`config.mk`:
```
export PLATFORM = asap7
export DESIGN_NAME = button_debouncer
export DESIGN_NICKNAME = d
export VERILOG_FILES = /design/src/rtl/lab_pkg.sv /design/src/rtl/sync_2ff.sv /design/src/rtl/button_debouncer.sv
export SDC_FILE = /design/constraint.sdc
export NUM_CORES = 1
export LEC_CHECK = 0
export ABC_AREA = 1
export BUFFER_PORTS_ARGS = -buffer_cell BUFx4_ASAP7_75t_R
export CAP_MARGIN = 20
export CORE_MARGIN = 2
export CORE_UTILIZATION = 44
export CORNER = TC
export DETAILED_ROUTE_END_ITERATION = 10
export GPL_ROUTABILITY_DRIVEN = 0
export REMOVE_ABC_BUFFERS = 1
export SLEW_MARGIN = 10
export SYNTH_ARGS = -nofsm -noshare
export SYNTH_HDL_FRONTEND = slang
export SYNTH_HIERARCHICAL = 1
export SYNTH_MINIMUM_KEEP_SIZE = 0
export SYNTH_SLANG_ARGS = --single-unit
```
`constraint.sdc`:
```
# times in ps, capacitances in fF
create_clock -name clk -period 348 [get_ports clk]
set_input_delay 69.6 -clock clk [delete_from_list [all_inputs] [get_ports clk]]
set_output_delay 69.6 -clock clk [all_outputs]
set_load 2 [all_outputs]
```
`src/rtl/lab_pkg.sv`:
```
// rtl/lab_pkg.sv - shared board constants and debouncer FSM state encoding
package lab_pkg;

  // Defaults for the 100 MHz board clock; the LED sequencer delay uses the same values.
  localparam logic [31:0] DEFAULT_DEBOUNCE_CYCLES = 32'd1000000;
  localparam logic [31:0] DEFAULT_LONG_CYCLES     = 32'd100000000;

  typedef enum logic [1:0] {
    ST_IDLE         = 2'd0,
    ST_PRESS_WAIT   = 2'd1,
    ST_HELD         = 2'd2,
    ST_RELEASE_WAIT = 2'd3
  } btn_state_t;

endpackage

```
`src/rtl/sync_2ff.sv`:
```
// rtl/sync_2ff.sv - two-flop synchronizer for asynchronous single-bit board inputs
module sync_2ff (
  input  logic clk,
  input  logic rst,
  input  logic d,
  output logic q
);

  logic meta;

  always_ff @(posedge clk) begin
    if (rst) begin
      meta <= 1'b0;
      q    <= 1'b0;
    end else begin
      meta <= d;
      q    <= meta;
    end
  end

endmodule

```
`src/rtl/button_debouncer.sv`:
```
// rtl/button_debouncer.sv - push-button debouncer with press pulse, level and optional long press (BUTTON_LONG_PRESS_EN)
module button_debouncer
  import lab_pkg::*;
#(
  parameter logic [31:0] DEBOUNCE_CYCLES = DEFAULT_DEBOUNCE_CYCLES,
  parameter logic [31:0] LONG_CYCLES     = DEFAULT_LONG_CYCLES
) (
  input  logic clk,
  input  logic rst,
  input  logic btn_in,
  output logic press_pulse,
  output logic level,
  output logic long_pulse
);

  logic        s;
  btn_state_t  state_q, state_d;
  logic [31:0] cnt_q, cnt_d;
  logic        press_d, level_d;

  sync_2ff u_sync (
    .clk (clk),
    .rst (rst),
    .d   (btn_in),
    .q   (s)
  );

  always_ff @(posedge clk) begin
    if (rst) begin
      state_q     <= ST_IDLE;
      cnt_q       <= 32'd0;
      press_pulse <= 1'b0;
      level       <= 1'b0;
    end else begin
      state_q     <= state_d;
      cnt_q       <= cnt_d;
      press_pulse <= press_d;
      level       <= level_d;
    end
  end

  // Counter is cleared on every state change and compared by equality only.
  always_comb begin
    state_d = state_q;
    cnt_d   = cnt_q;
    press_d = 1'b0;
    level_d = level;
    case (state_q)
      ST_IDLE: begin
        if (s) begin
          state_d = ST_PRESS_WAIT;
          cnt_d   = 32'd0;
        end
      end
      ST_PRESS_WAIT: begin
        if (!s) begin
          state_d = ST_IDLE;
          cnt_d   = 32'd0;
        end else if (cnt_q == DEBOUNCE_CYCLES - 32'd1) begin
          state_d = ST_HELD;
          cnt_d   = 32'd0;
          press_d = 1'b1;
          level_d = 1'b1;
        end else begin
          cnt_d = cnt_q + 32'd1;
        end
      end
      ST_HELD: begin
        if (!s) begin
          state_d = ST_RELEASE_WAIT;
          cnt_d   = 32'd0;
        end
      end
      ST_RELEASE_WAIT: begin
        if (s) begin
          state_d = ST_HELD;
          cnt_d   = 32'd0;
        end else if (cnt_q == DEBOUNCE_CYCLES - 32'd1) begin
          state_d = ST_IDLE;
          cnt_d   = 32'd0;
          level_d = 1'b0;
        end else begin
          cnt_d = cnt_q + 32'd1;
        end
      end
      default: begin
        state_d = ST_IDLE;
        cnt_d   = 32'd0;
      end
    endcase
  end

`ifdef BUTTON_LONG_PRESS_EN
  logic [31:0] lcnt_q, lcnt_d;
  logic        ldone_q, ldone_d;
  logic        long_d;

  always_ff @(posedge clk) begin
    if (rst) begin
      lcnt_q     <= 32'd0;
      ldone_q    <= 1'b0;
      long_pulse <= 1'b0;
    end else begin
      lcnt_q     <= lcnt_d;
      ldone_q    <= ldone_d;
      long_pulse <= long_d;
    end
  end

  // Only a fresh press re-arms the detector; release bounces back into HELD keep the count.
  always_comb begin
    lcnt_d  = lcnt_q;
    ldone_d = ldone_q;
    long_d  = 1'b0;
    if (state_q == ST_PRESS_WAIT && state_d == ST_HELD) begin
      lcnt_d  = 32'd0;
      ldone_d = 1'b0;
    end else if (state_q == ST_HELD && !ldone_q) begin
      if (lcnt_q == LONG_CYCLES - 32'd1) begin
        long_d  = 1'b1;
        ldone_d = 1'b1;
      end else begin
        lcnt_d = lcnt_q + 32'd1;
      end
    end
  end
`else
  // LONG_CYCLES stays referenced so both builds share one parameter interface.
  assign long_pulse = 1'b0 && (LONG_CYCLES != 32'd0);
`endif

endmodule
```
After elaboration in Yosys (flattened, before gate mapping)
Index checks and enable logic that the tools add are counted.
Operators by class
  add/sub/neg operators: 1
  $mul: 0
  divide/modulo/power cells: 0
  $lt $le $gt $ge: 0
  equality and inequality tests: 12
  shifts and indexed selects: 0
  mux-type cells: 19
  bitwise operators: 2
  reductions and logical operators: 6
Operator list (number)
  2-to-1 mux 32 bit: 5
  case mux 32 bit (4 select lines): 1
  adder 32 x 1 -> 32 bit, second input constant: 1
  equality test 32 x 20 -> 1 bit, second input constant: 1
  2-to-1 mux 2 bit: 6
  != test 2 bit, second input constant: 4
  case mux 2 bit (4 select lines): 1
  2-to-1 mux 1 bit: 5
  AND reduction 5 bit: 1
  equality test 2 bit, second input constant: 2
  != test 2 x 1 -> 1 bit, second input constant: 2
  AND reduction 4 bit: 1
  != test 3 x 2 -> 1 bit, second input constant: 1
  != test 3 bit, second input constant: 1
  OR reduction 3 bit: 1
  equality test 2 x 1 -> 1 bit, second input constant: 1
  zero test 2 bit: 1
  NOT 1 bit: 2
  case mux 1 bit (2 select lines): 1
  AND reduction 2 bit: 1
  nonzero test 2 bit: 1
Word-level totals
  bits in registers: 38
  latch bits: 0
  memory bits (writable): 0
  bits in read-only memories: 0
  bits of input ports: 3
  output and inout bits: 3
  word-level logic and storage cells: 46
  memories kept: 0

Longest topological paths before layout
Gate-level depths: netlist of run 1.
  depth after elaboration: 4
  mapped depth: 10
  gate-level depth less buffers: 9

By module
The synthesis of run 1 kept the hierarchy.
By module, submodules not included
  button_debouncer: times used 1, cells each 315, area an instance 37.966 µm², seq. area each 10.498 µm²
  sync_2ff: times used 1, cells each 6, area an instance 0.977 µm², seq. area each 0.583 µm²

Worst setup path before layout of run 1
OpenSTA, ideal clock, no wires.
  path type: reg-to-reg
  start point: reg cnt_q[19]
  end point: reg cnt_q[30]
  library setup time: 20.9 ps
  arrival time: 239.2 ps
  data required time: 327.1 ps
  setup slack: 88.0 ps
  cell stages (with the launch flop): 9
  path buffers: 2
  period minus slack after synthesis: 260.0 ps
  cell sequence: DFFHQNx1 NOR2x1 NAND2x1 NOR3x1 AOI21x1 BUFx6f BUFx12f OAI21x1 AOI21x1
On the way
  longest elaborated chain between the ends: 4
  elaborated cells on any way between the ends: 6
  classes of those cells: add/sub (1); eq/ne (1); mux (4)
RTL lines
  start, declared: line button_debouncer.sv:18  | logic [31:0] cnt_q, cnt_d;
  start signal, assigned: line button_debouncer.sv:36  | cnt_q <= cnt_d;
  adder 32 x 1 -> 32 bit or equality test 32 x 20 -> 1 bit (tied branches)
  2-to-1 mux 32 bit (*): line button_debouncer.sv:59, button_debouncer.sv:78
  2-to-1 mux 32 bit, on equally long branches: line button_debouncer.sv:75, button_debouncer.sv:56
  case mux 32 bit (4 select lines) (*): line button_debouncer.sv:48  | case (state_q)
Every way passes the cells marked *; elsewhere a longest branch is shown, timed or not.
A chain may end at the register's enable or synchronous reset.

Final worst setup path of run 1
  start point: reg u_sync.q
  end point: reg cnt_q[23]
On the way
  longest elaborated chain between the ends: 2
  elaborated cells on any way between the ends: 6
  classes of those cells: eq/ne (2); mux (3); reduce/logical (1)
RTL lines
  start, declared: line sync_2ff.sv:6  | output logic q
  start signal, assigned: line sync_2ff.sv:17  | q <= meta;
  2-to-1 mux 32 bit (tied with other cells): line button_debouncer.sv:75  | if (s) begin
  case mux 32 bit (4 select lines) or AND reduction 2 bit (tied branches)
Parallel ways exist; a longest one is shown, timed or not.

==> results of run 1 <==
==> power by group through the flow <==
stage	sequential (mW)	combinational (mW)	clock [mW]
after global placement	0.136	0.0176	0
after CTS	0.130	0.0176	0.108
after detailed placement	0.136	0.0176	0
after floorplan	0.135	0.0118	0
after global routing	0.130	0.0183	0.112
final	0.130	0.0173	0.107
==> cells by family after synthesis <==
kind of cell | share of synthesized area
buf+inv | 0.0719
simple gates | 0.441
xor+xnor | 0.0453
other cells | 0.00112
flops | 0.285
compound gates | 0.156
==> metrics by stage <==
step,cells,hold slack [ps],power (mW),setup slack (ps)
4_1_cts,397,28.6,0.255,52.3
3_3_place_gp,389,53.4,0.153,60.2
2_1_floorplan,312,51.4,0.147,-6.28
5_1_grt,397,26.6,0.260,39.1
3_5_place_dp,389,54.0,0.153,59.5
6_report,397,29.3,0.253,53.0
==> cells in the mapped netlist, drive strengths merged, types with 5 or more instances <==
cell type | count | share of area
NOR2 | 63 | 0.16
NAND2 | 56 | 0.13
DFFHQN | 38 | 0.28
INV | 38 | 0.044
AOI21 | 21 | 0.063
OAI21 | 15 | 0.045
AND2 | 11 | 0.025
AO21 | 11 | 0.025
NAND3 | 11 | 0.049
BUF | 9 | 0.028
OR3 | 9 | 0.020
XOR2 | 9 | 0.037
NOR3 | 5 | 0.021
==> layout make-up <==
type                            instances  area (um^2)  area share
Inverter                               38         1.72      0.0411
Sequential cell                        38         11.1       0.265
Tap cell                               68         1.98      0.0474
Multi-Input combinational cell        235         25.0       0.598
Timing Repair Buffer                    9        0.846      0.0202
Tie cell                                1       0.0437     0.00105
Clock buffer                            8         1.12      0.0268
==> metal layers <==
metal / GRT usage / wire, um
M7: 0 / 0
M2: 0.113 / 289
M4: 0.0132 / 44
M5: 0.00836 / 7
M6: 0 / 0
M3: 0.0997 / 343
==> worst min-delay path by stage <==
stage / from / endpoint / slack (ps) / depth (start not counted)
global placement: level$_SDFFE_PP0P_ / level$_SDFFE_PP0P_ / 53 / 1
floorplan: level$_SDFFE_PP0P_ / level$_SDFFE_PP0P_ / 51 / 1
finish: btn_in / u_sync/meta$_SDFF_PP0_ / 29 / 3
CTS: btn_in / u_sync/meta$_SDFF_PP0_ / 29 / 3
detailed placement: level$_SDFFE_PP0P_ / level$_SDFFE_PP0P_ / 54 / 1
global route: btn_in / u_sync/meta$_SDFF_PP0_ / 27 / 3
==> state kept, by name, summed over array words and instances, names as in the netlist <==
register	cells
press_pulse	1
u_sync/meta	1
cnt_q	32
u_sync/q	1
state_q	2
level	1
==> tightest hold or removal path, stage by stage <==
cell and delay, ps:
BUFx4 22, INVx2 8, NOR2x2 7
==> results.md, run 1 <==
* Run status: complete, no violations
* Final instance area at about 42 um^2
* Critical Path Max Stage Delay at between 60 and 70 ps
* Worst r2r src: u_sync/q$_SDFF_PP0_
* Internal at just under 0.2 mW
* Syn_area_per_cell at 0.121 um^2
* CTS clk-pin slew, worst paths at about 39 ps
* Antenna Violating Nets Remaining at 0
* H-tree Lvls at 2
* Yosys cell types at 31
* Cts hold-fix bufs at 0
* TritonRoute pass-1 iters at 4
* R2R Setup Slk at around 53 ps
* Setup bufs post-CTS at 0
* Worst Tran Pin Value at about 140 ps
* Switching portion of total power at 0.239
* Final clock skew at between 6 and 7 ps
* PwrDens at between 6000 and 7000 nW/um^2
* CP endpoint: cnt_q[23]$_SDFFE_PP0P_
* Rows at 34
* Logic pwr share at 0.068
* Grt ovf at 0
* Ports at 6
* CTS resizes at 0
* Sequential power share at 0.511
* Vias in the first global route at approximately 2300
* Core Area at approximately 86 um^2
* GRT Overall Usage at 0.0487
* Core Util, Final at 0.488
* DR DRC count at 0
* Fill count at approximately 480
* Reg-to-reg endpoint: cnt_q[23]$_SDFFE_PP0P_
* Antenna diodes at 0
* Pin count of the biggest net entering global routing at 20
* Total Wirelength at a little under 700 um
* Fin crit share at 0.848
* Top_reg_cell synth: DFFHQNx1
* Final Net Count at 331
* Most frequent cells in the layout: 52 x NOR2x1, 51 x NAND2x1, 38 x DFFHQNx1
* Via count at approximately 2500
* CTS tree: built
* Fmax achieved at 3.39 GHz
* IO Port Bufs at 4
* Slowest stage cell, crit path: OAI21x1
* Final setup fails at 0
* Clk pwr share at 0.420
* Leakage at 34.7 nW
* Post-synth ARST share at 0
* Detailed Route Iter0 Violations at 60
* Setup_tns at 0 ps
* CP Capture Type: flip-flop
* Die width at 13.4 um
* Sw Pwr at slightly above 0.06 mW
* RSZ-0062 raised after global routing: false
* Post-Place Cell Area at just over 40 um^2
* Initial Util at 0.454
* Clk buf depth at 2
* CP Class: reg -> reg
* Flops & latches, synth at 38
* Worst Path Buf+Inv at 2
* Crit path launch type: flip-flop
* R2R depth at 7
* Min-delay worst type: in -> reg
* Final min period at slightly below 300 ps
* Area of the mapped netlist at around 39 um^2
* Die Y at between 10 and 15 um
* Clock sinks at 38
* First-pass GRT wire length at roughly 1100 um
* Final Hold Viols at 0
* Most common cell after layout, fill and taps aside: NOR2x1
* Cell count after synthesis at between 300 and 400
* Slew Viols, Final at 0
* Skew-Pair Late Insertion Delay at roughly 55 ps
* WP data arrival at 345 ps
* Worst-path fanout max at 12
* CP top delay family: compound AO/OA/AOI/OAI gates
* Die ar. at 180 um^2
* CTS root buf: BUFx2
* WL/cell at around 1.7 um
* CP startpoint: u_sync/q$_SDFF_PP0_
* Crit-path cells: INVx1, XOR2x2, NOR2x1, INVx1, AOI21x1, OAI21x1, NOR2x1
* Peak supply drop at ~2200 uV
* Slew HR at 0.549
* Crit path depth at 7
* Share of cells above drive strength 1 at 0.201
* Routed vias/inst at roughly 6.3
* Yosys Warn Count at 33
* P&R area growth vs syn at 7.38%
* Post-detail-place hpwl at 528 um
* Critical path data required time at 398 ps
* CTS Buf Count at 5
* Max cap viols at 0
* Post-synthesis sequential area ratio at 0.285
(Power assumes the default switching activity.)
==> inputs of run 2 (changes only) <==
==> constraint.sdc (replaced) <==
# times in ps, capacitances in fF
create_clock -name clk -period 272 [get_ports clk]
set_input_delay 54.4 -clock clk [delete_from_list [all_inputs] [get_ports clk]]
set_output_delay 54.4 -clock clk [all_outputs]
set_load 2 [all_outputs]
==> run 2 against run 1 <==
Final cell count increased by 12%. Sequential share of layout area fell by 2.2 points. Global-route usage up 0.20 points.
==> results.md, run 2 (synthesis gave the netlist of run 1 again) <==
* Worst Tran Pin Value at 64.5 ps (was 144 ps)
* Initial Util at 0.454 (unchanged)
* WL M4 at 44 um (unchanged)
* Antenna Violating Nets Remaining at 0 (unchanged)
* Final min period at 266 ps (was 295 ps)
* Total Wirelength at 725 um (was 684 um)
* Fmax achieved at 3.75 GHz (was 3.39 GHz)
* Most frequent cells in the layout: 52 x NOR2x1, 51 x NAND2x1, 51 x BUFx3 (was 52 x NOR2x1, 51 x NAND2x1, 38 x DFFHQNx1)
* IO Port Bufs at 4 (unchanged)
* Die ar. at 180 um^2 (unchanged)
* Clk buf depth at 2 (unchanged)
* CTS clk-pin slew, worst paths at 42 ps (was 39 ps)
* Routed vias/inst at 6.09 (was 6.27)
* First-pass GRT wire length at 1180 um (was 1140 um)
* Max cap viols at 0 (unchanged)
* Core Util, Final at 0.533 (was 0.488)
* DR DRC count at 0 (unchanged)
* Fill count at 488 (was 478)
* Min-delay worst type: in -> reg (unchanged)
* Final instance area at 45.7 um^2 (was 41.8 um^2)
* Peak supply drop at 1820 uV (was 2150 uV)
* Slew HR at 0.799 (was 0.549)
* Skew-Pair Late Insertion Delay at 56 ps (was 55 ps)
* Post-detail-place hpwl at 567 um (was 528 um)
* Final clock skew at 6.92 ps (was 6.09 ps)
* CTS root buf: BUFx2 (unchanged)
* CP Capture Type: flip-flop (unchanged)
* Most common cell after layout, fill and taps aside: NOR2x1 (unchanged)
* Clk pwr share at 0.316 (was 0.420)
* Detailed Route Iter0 Violations at 54 (was 60)
* Die Y at 13.4 um (unchanged)
* P&R area growth vs syn at 17.3% (was 7.38%)
* Run status: complete, no violations (unchanged)
* Antenna diodes at 0 (unchanged)
* Post-Place Cell Area at 43.4 um^2 (was 40.7 um^2)
* Rows at 34 (unchanged)
* WL M3 at 350 um (was 343 um)
* H-tree Lvls at 2 (unchanged)
* Worst-path fanout max at 7 (was 12)
* Logic pwr share at 0.096 (was 0.068)
* Post-route setup slack at 5.55 ps (was 53.0 ps)
* Die width at 13.4 um (unchanged)
* Pin count of the biggest net entering global routing at 13 (was 20)
* Slew Viols, Final at 0 (unchanged)
* Grt ovf at 0 (unchanged)
* CP Class: reg -> reg (unchanged)
* WP data arrival at 309 ps (was 345 ps)
* Fin crit share at 0.980 (was 0.848)
* Cts hold-fix bufs at 0 (unchanged)
* M2 WL at 322 um (was 289 um)
* TritonRoute pass-1 iters at 3 (was 4)
* Final Hold Viols at 0 (unchanged)
* Final Net Count at 379 (was 331)
* Share of cells above drive strength 1 at 0.313 (was 0.201)
* WL/cell at 1.63 um (was 1.72 um)
* Crit path launch type: flip-flop (unchanged)
* Sequential power share at 0.588 (was 0.511)
* Max reg flops at 32 (unchanged)
* Ports at 6 (unchanged)
* Switching portion of total power at 0.283 (was 0.239)
* GRT Overall Usage at 0.0506 (was 0.0487)
* Final setup fails at 0 (unchanged)
* Internal at 0.202 mW (was 0.193 mW)
* Worst slack, placed at -6.48 ps (was 59.5 ps)
* Vias in the first global route at 2498 (was 2340)
* RSZ-0062 raised after global routing: true (was false)
* Leakage at 43.8 nW (was 34.7 nW)
* Critical path data required time at 315 ps (was 398 ps)
* CTS tree: built (unchanged)
* Clock sinks at 38 (unchanged)
* PwrDens at 6150 nW/um^2 (was 6060 nW/um^2)
* Setup_tns at 0 ps (unchanged)
* CTS Buf Count at 5 (unchanged)
* Top reg by flops: cnt_q (unchanged)
* Core Area at 85.8 um^2 (unchanged)
* Top Registers: cnt_q: 32 flops, state_q: 2 flops (unchanged)
* Via count at 2711 (was 2490)
* Sw Pwr at 0.0795 mW (was 0.0605 mW)
-- run 2: cell types whose count changed in the layout (fill, tap and decap cells not counted) --
cell and delta:
BUFx3 +46, DFFHQNx2 +3, INVx3 +2, BUFx24 -1, INVx1 -1, BUFx10 -1
DFFHQNx1 -3, INVx2 +1, BUFx6f +2
-- run 2: layout make-up --
class | count | area, um^2 | share of cell area
repair buffers | 57 | 5.16 | 0.113
well taps | 68 | 1.98 | 0.0434
inverters | 38 | 1.74 | 0.0380
clock inverters | 2 | 0.146 | 0.00319
flip-flops and latches | 38 | 11.1 | 0.243
clock buffers | 6 | 0.481 | 0.0105
multi-input cells | 235 | 25.0 | 0.548
tie cells | 1 | 0.0437 | 0.000957
-- run 2: per-layer routing --
| layer | vias up | track usage | part of all wire |
|---|---|---|---|
| M7 | - | 0 | 0 |
| M6 | 0 | 0 | 0 |
| M2 | 1492 | 0.123 | 0.44 |
| M4 | 9 | 0.0121 | 0.061 |
| M5 | 0 | 0.00926 | 0.0097 |
| M3 | 77 | 0.0995 | 0.48 |
| M1 | 1133 | - | - |
-- run 2: power by group through the flow --
| stage | logic, mW | registers (mW) | clock network [mW] |
|---|---|---|---|
| 6_report | 0.0268 | 0.165 | 0.0889 |
| 2_1_floorplan | 0.0151 | 0.173 | 0 |
| 3_5_place_dp | 0.0268 | 0.173 | 0 |
| 4_1_cts | 0.0270 | 0.165 | 0.0905 |
| 3_3_place_gp | 0.0267 | 0.173 | 0 |
| 5_1_grt | 0.0283 | 0.165 | 0.0964 |
-- run 2: final timing paths --
path	startpoint	endpoint	slack (ps)	cells past startpoint
hold / removal	btn_in	u_sync/meta$_SDFF_PP0_	15	3
hold reg to reg	level$_SDFFE_PP0P_	level$_SDFFE_PP0P_	52	1
setup reg to reg	cnt_q[1]$_SDFFE_PP0P_	cnt_q[17]$_SDFFE_PP0P_	6	8
setup / recovery	cnt_q[1]$_SDFFE_PP0P_	cnt_q[17]$_SDFFE_PP0P_	6	8
-- run 2: stage by stage --
| stage | power, mW | hold slack [ps] | instances |
|---|---|---|---|
| finish | 0.281 | 14.7 | 445 |
| global route | 0.290 | 10.9 | 445 |
| CTS | 0.283 | 13.7 | 430 |
| global placement | 0.200 | 53.5 | 419 |
| floorplan | 0.188 | 48.9 | 312 |
| detailed placement | 0.200 | 53.5 | 419 |
-- run 2: repair_timing --
action | CTS | global route
pin swaps | 3 | 10
resized for setup | 0 | 4
endpoints found under the setup margin | 9 | 19
setup buffers | 3 | 15
-- run 2: critical path, cell delays in order, from the launching register on --
cell and delay, ps:
DFFHQNx1 70, NOR2x2 29, NAND2x2 23, NOR2x2 19
NAND2x2 30, NOR2x2 26, NAND2x1 21, NAND2x1 17
AOI21x1 14
==> inputs of run 3 (changes only) <==
--- a/config.mk
+++ b/config.mk
@@ -9,7 +9,7 @@
 export BUFFER_PORTS_ARGS = -buffer_cell BUFx4_ASAP7_75t_R
 export CAP_MARGIN = 20
 export CORE_MARGIN = 2
-export CORE_UTILIZATION = 44
+export CORE_UTILIZATION = 45
 export CORNER = TC
 export DETAILED_ROUTE_END_ITERATION = 10
 export GPL_ROUTABILITY_DRIVEN = 0
==> run 3 against run 2 <==
Maximum frequency up 1.3%. Non-clock buffer count down 5. Hold slack better by 3.0 ps. Setup slack better by 3.3 ps. Combinational power about the same. Total power up 4.2%. Clock skew down 2.2 ps. Flip-flop and latch count unchanged. Routed wire length down 0.97%. Final cell count down 1.6%. Sequential share of layout area up 0.11 points.
==> results.md, run 3 (synthesis gave the netlist of run 1 again) <==
* Run status: complete, no violations (unchanged)
* Switching portion of total power at 0.257 (was 0.283)
* Sw Pwr at 0.0752 mW (was 0.0795 mW)
* Final Net Count at 374 (was 379)
* CTS clk-pin slew, worst paths at 35 ps (was 42 ps)
* DR DRC count at 0 (unchanged)
* WP data arrival at 305 ps (was 309 ps)
* Core Area at 82.3 um^2 (was 85.8 um^2)
* RSZ-0062 raised after global routing: true (unchanged)
* Fin crit share at 0.967 (was 0.980)
* Initial Util at 0.473 (was 0.454)
* Dpl cells at 420 (was 419)
* Top Registers: cnt_q: 32 flops, state_q: 2 flops (unchanged)
* Clk pwr share at 0.343 (was 0.316)
* CTS root buf: BUFx2 (unchanged)
* Vias in the first global route at 2510 (was 2498)
* IO Port Bufs at 4 (unchanged)
* Final Hold Viols at 0 (unchanged)
* Post-detail-place hpwl at 580 um (was 567 um)
* CP Class: reg -> reg (unchanged)
* CTS Buf Count at 5 (unchanged)
* Top reg by flops: cnt_q (unchanged)
* Worst Tran Pin Value at 80.0 ps (was 64.5 ps)
* Routed vias/inst at 6.03 (was 6.09)
* Fmax achieved at 3.80 GHz (was 3.75 GHz)
* Setup_tns at 0 ps (unchanged)
* Hold_ws at 17.7 ps (was 14.7 ps)
* Internal at 0.218 mW (was 0.202 mW)
* GRT Overall Usage at 0.0504 (was 0.0506)
* Worst r2r src: cnt_q[0]$_SDFFE_PP0P_ (was cnt_q[1]$_SDFFE_PP0P_)
* Non-filler cells, final at 438 (was 445)
* Clk buf depth at 2 (unchanged)
* Critical path data required time at 314 ps (was 315 ps)
* Slew Viols, Final at 0 (unchanged)
* TritonRoute pass-1 iters at 2 (was 3)
* Max reg flops at 32 (unchanged)
* Final clock skew at 4.74 ps (was 6.92 ps)
* PwrDens at 6460 nW/um^2 (was 6150 nW/um^2)
* Most common cell after layout, fill and taps aside: NOR2x1 (unchanged)
* Final instance area at 45.3 um^2 (was 45.7 um^2)
* Most frequent cells in the layout: 52 x NOR2x1, 51 x NAND2x1, 45 x BUFx3 (was 52 x NOR2x1, 51 x NAND2x1, 51 x BUFx3)
* Antenna Violating Nets Remaining at 0 (unchanged)
* Final min period at 263 ps (was 266 ps)
* Sequential power share at 0.565 (was 0.588)
* First-pass GRT wire length at 1180 um (about the same)
* Grt ovf at 0 (unchanged)
* Logic pwr share at 0.092 (was 0.096)
* Die width at 13.3 um (was 13.4 um)
* Ports at 6 (unchanged)
* Detailed Route Iter0 Violations at 60 (was 54)
* Pin count of the biggest net entering global routing at 18 (was 13)
* Crit path launch type: flip-flop (unchanged)
* CTS tree: built (unchanged)
* Worst-path fanout max at 6 (was 7)
* WL/cell at 1.64 um (was 1.63 um)
* Share of cells above drive strength 1 at 0.293 (was 0.313)
* Max cap viols at 0 (unchanged)
* Skew-Pair Late Insertion Delay at 54 ps (was 56 ps)
* CP startpoint: cnt_q[0]$_SDFFE_PP0P_ (was cnt_q[1]$_SDFFE_PP0P_)
* Rows at 33 (was 34)
* Die Y at 13.3 um (was 13.4 um)
* CP Capture Type: flip-flop (unchanged)
* Fill count at 451 (was 488)
* Min-delay worst type: in -> reg (unchanged)
* Final setup fails at 0 (unchanged)
* Antenna diodes at 0 (unchanged)
* Clock sinks at 38 (unchanged)
* Hold Crit Start: btn_in (unchanged)
* H-tree Lvls at 2 (unchanged)
* Post-Place Cell Area at 43.6 um^2 (was 43.4 um^2)
* Leakage at 42.9 nW (was 43.8 nW)
* Peak supply drop at 2300 uV (was 1820 uV)
* Slew HR at 0.750 (was 0.799)
* Worst slack, placed at -1.54 ps (was -6.48 ps)
* Post-route setup slack at 8.86 ps (was 5.55 ps)
* Via count at 2642 (was 2711)
* Die ar. at 177 um^2 (was 180 um^2)
* Total Wirelength at 718 um (was 725 um)
* P&R area growth vs syn at 16.4% (was 17.3%)
run 3: stage by stage:
stage	utilization	total power, mW
2_1_floorplan	-	0.188
3_3_place_gp	0.530	0.200
6_report	0.551	0.293
5_1_grt	0.551	0.301
3_5_place_dp	0.530	0.200
4_1_cts	0.542	0.294
run 3: repair_timing:
| item | 4_1_cts | 5_1_grt |
|---|---|---|
| setup buffers | 3 | 7 |
| pin swaps | 1 | 4 |
| gates resized for setup | 0 | 4 |
| endpoints found under the setup margin | 2 | 29 |
| hold buffers | 0 | 0 |
run 3: power groups by stage:
| stage | Combinational [mW] | Sequential (mW) | Clock (mW) |
|---|---|---|---|
| after floorplan | 0.0151 | 0.173 | 0 |
| after global placement | 0.0266 | 0.173 | 0 |
| after detailed placement | 0.0268 | 0.173 | 0 |
| after CTS | 0.0268 | 0.165 | 0.101 |
| after global routing | 0.0283 | 0.165 | 0.107 |
| final | 0.0270 | 0.165 | 0.100 |
run 3: layer usage:
| metal | vias up | routed length, um | global-route usage |
|---|---|---|---|
| M5 | 0 | 6 | 0.00817 |
| M7 | - | 0 | 0 |
| M3 | 67 | 354 | 0.102 |
| M4 | 11 | 35 | 0.0117 |
| M1 | 1123 | - | - |
| M6 | 0 | 0 | 0 |
| M2 | 1441 | 321 | 0.120 |
run 3: layout make-up:
class	count	area [um^2]	area share
sequential	38	11.1	0.245
tie	1	0.0437	0.000965
timing repair buffer	52	4.75	0.105
inverter	38	1.74	0.0383
clock buffer	8	0.758	0.0167
multi-input combinational	235	25.0	0.552
tap	66	1.92	0.0425
run 3: path summary, 6_finish.rpt:
| check | end | slack [ps] | cells past startpoint |
|---|---|---|---|
| max | cnt_q[17]$_SDFFE_PP0P_ | 9 | 8 |
| min | u_sync/meta$_SDFF_PP0_ | 18 | 3 |
| max reg2reg | cnt_q[17]$_SDFFE_PP0P_ | 9 | 8 |
| min reg2reg | u_sync/q$_SDFF_PP0_ | 53 | 1 |
run 3: critical path, cell delays in order, from the launching register on:
cell      delay, ps
DFFHQNx1         68
NOR2x2           28
NAND2x2          24
NOR2x2           21
NAND2x2          29
NOR2x2           26
NAND2x1          21
NAND2x1          17
AOI21x1          14
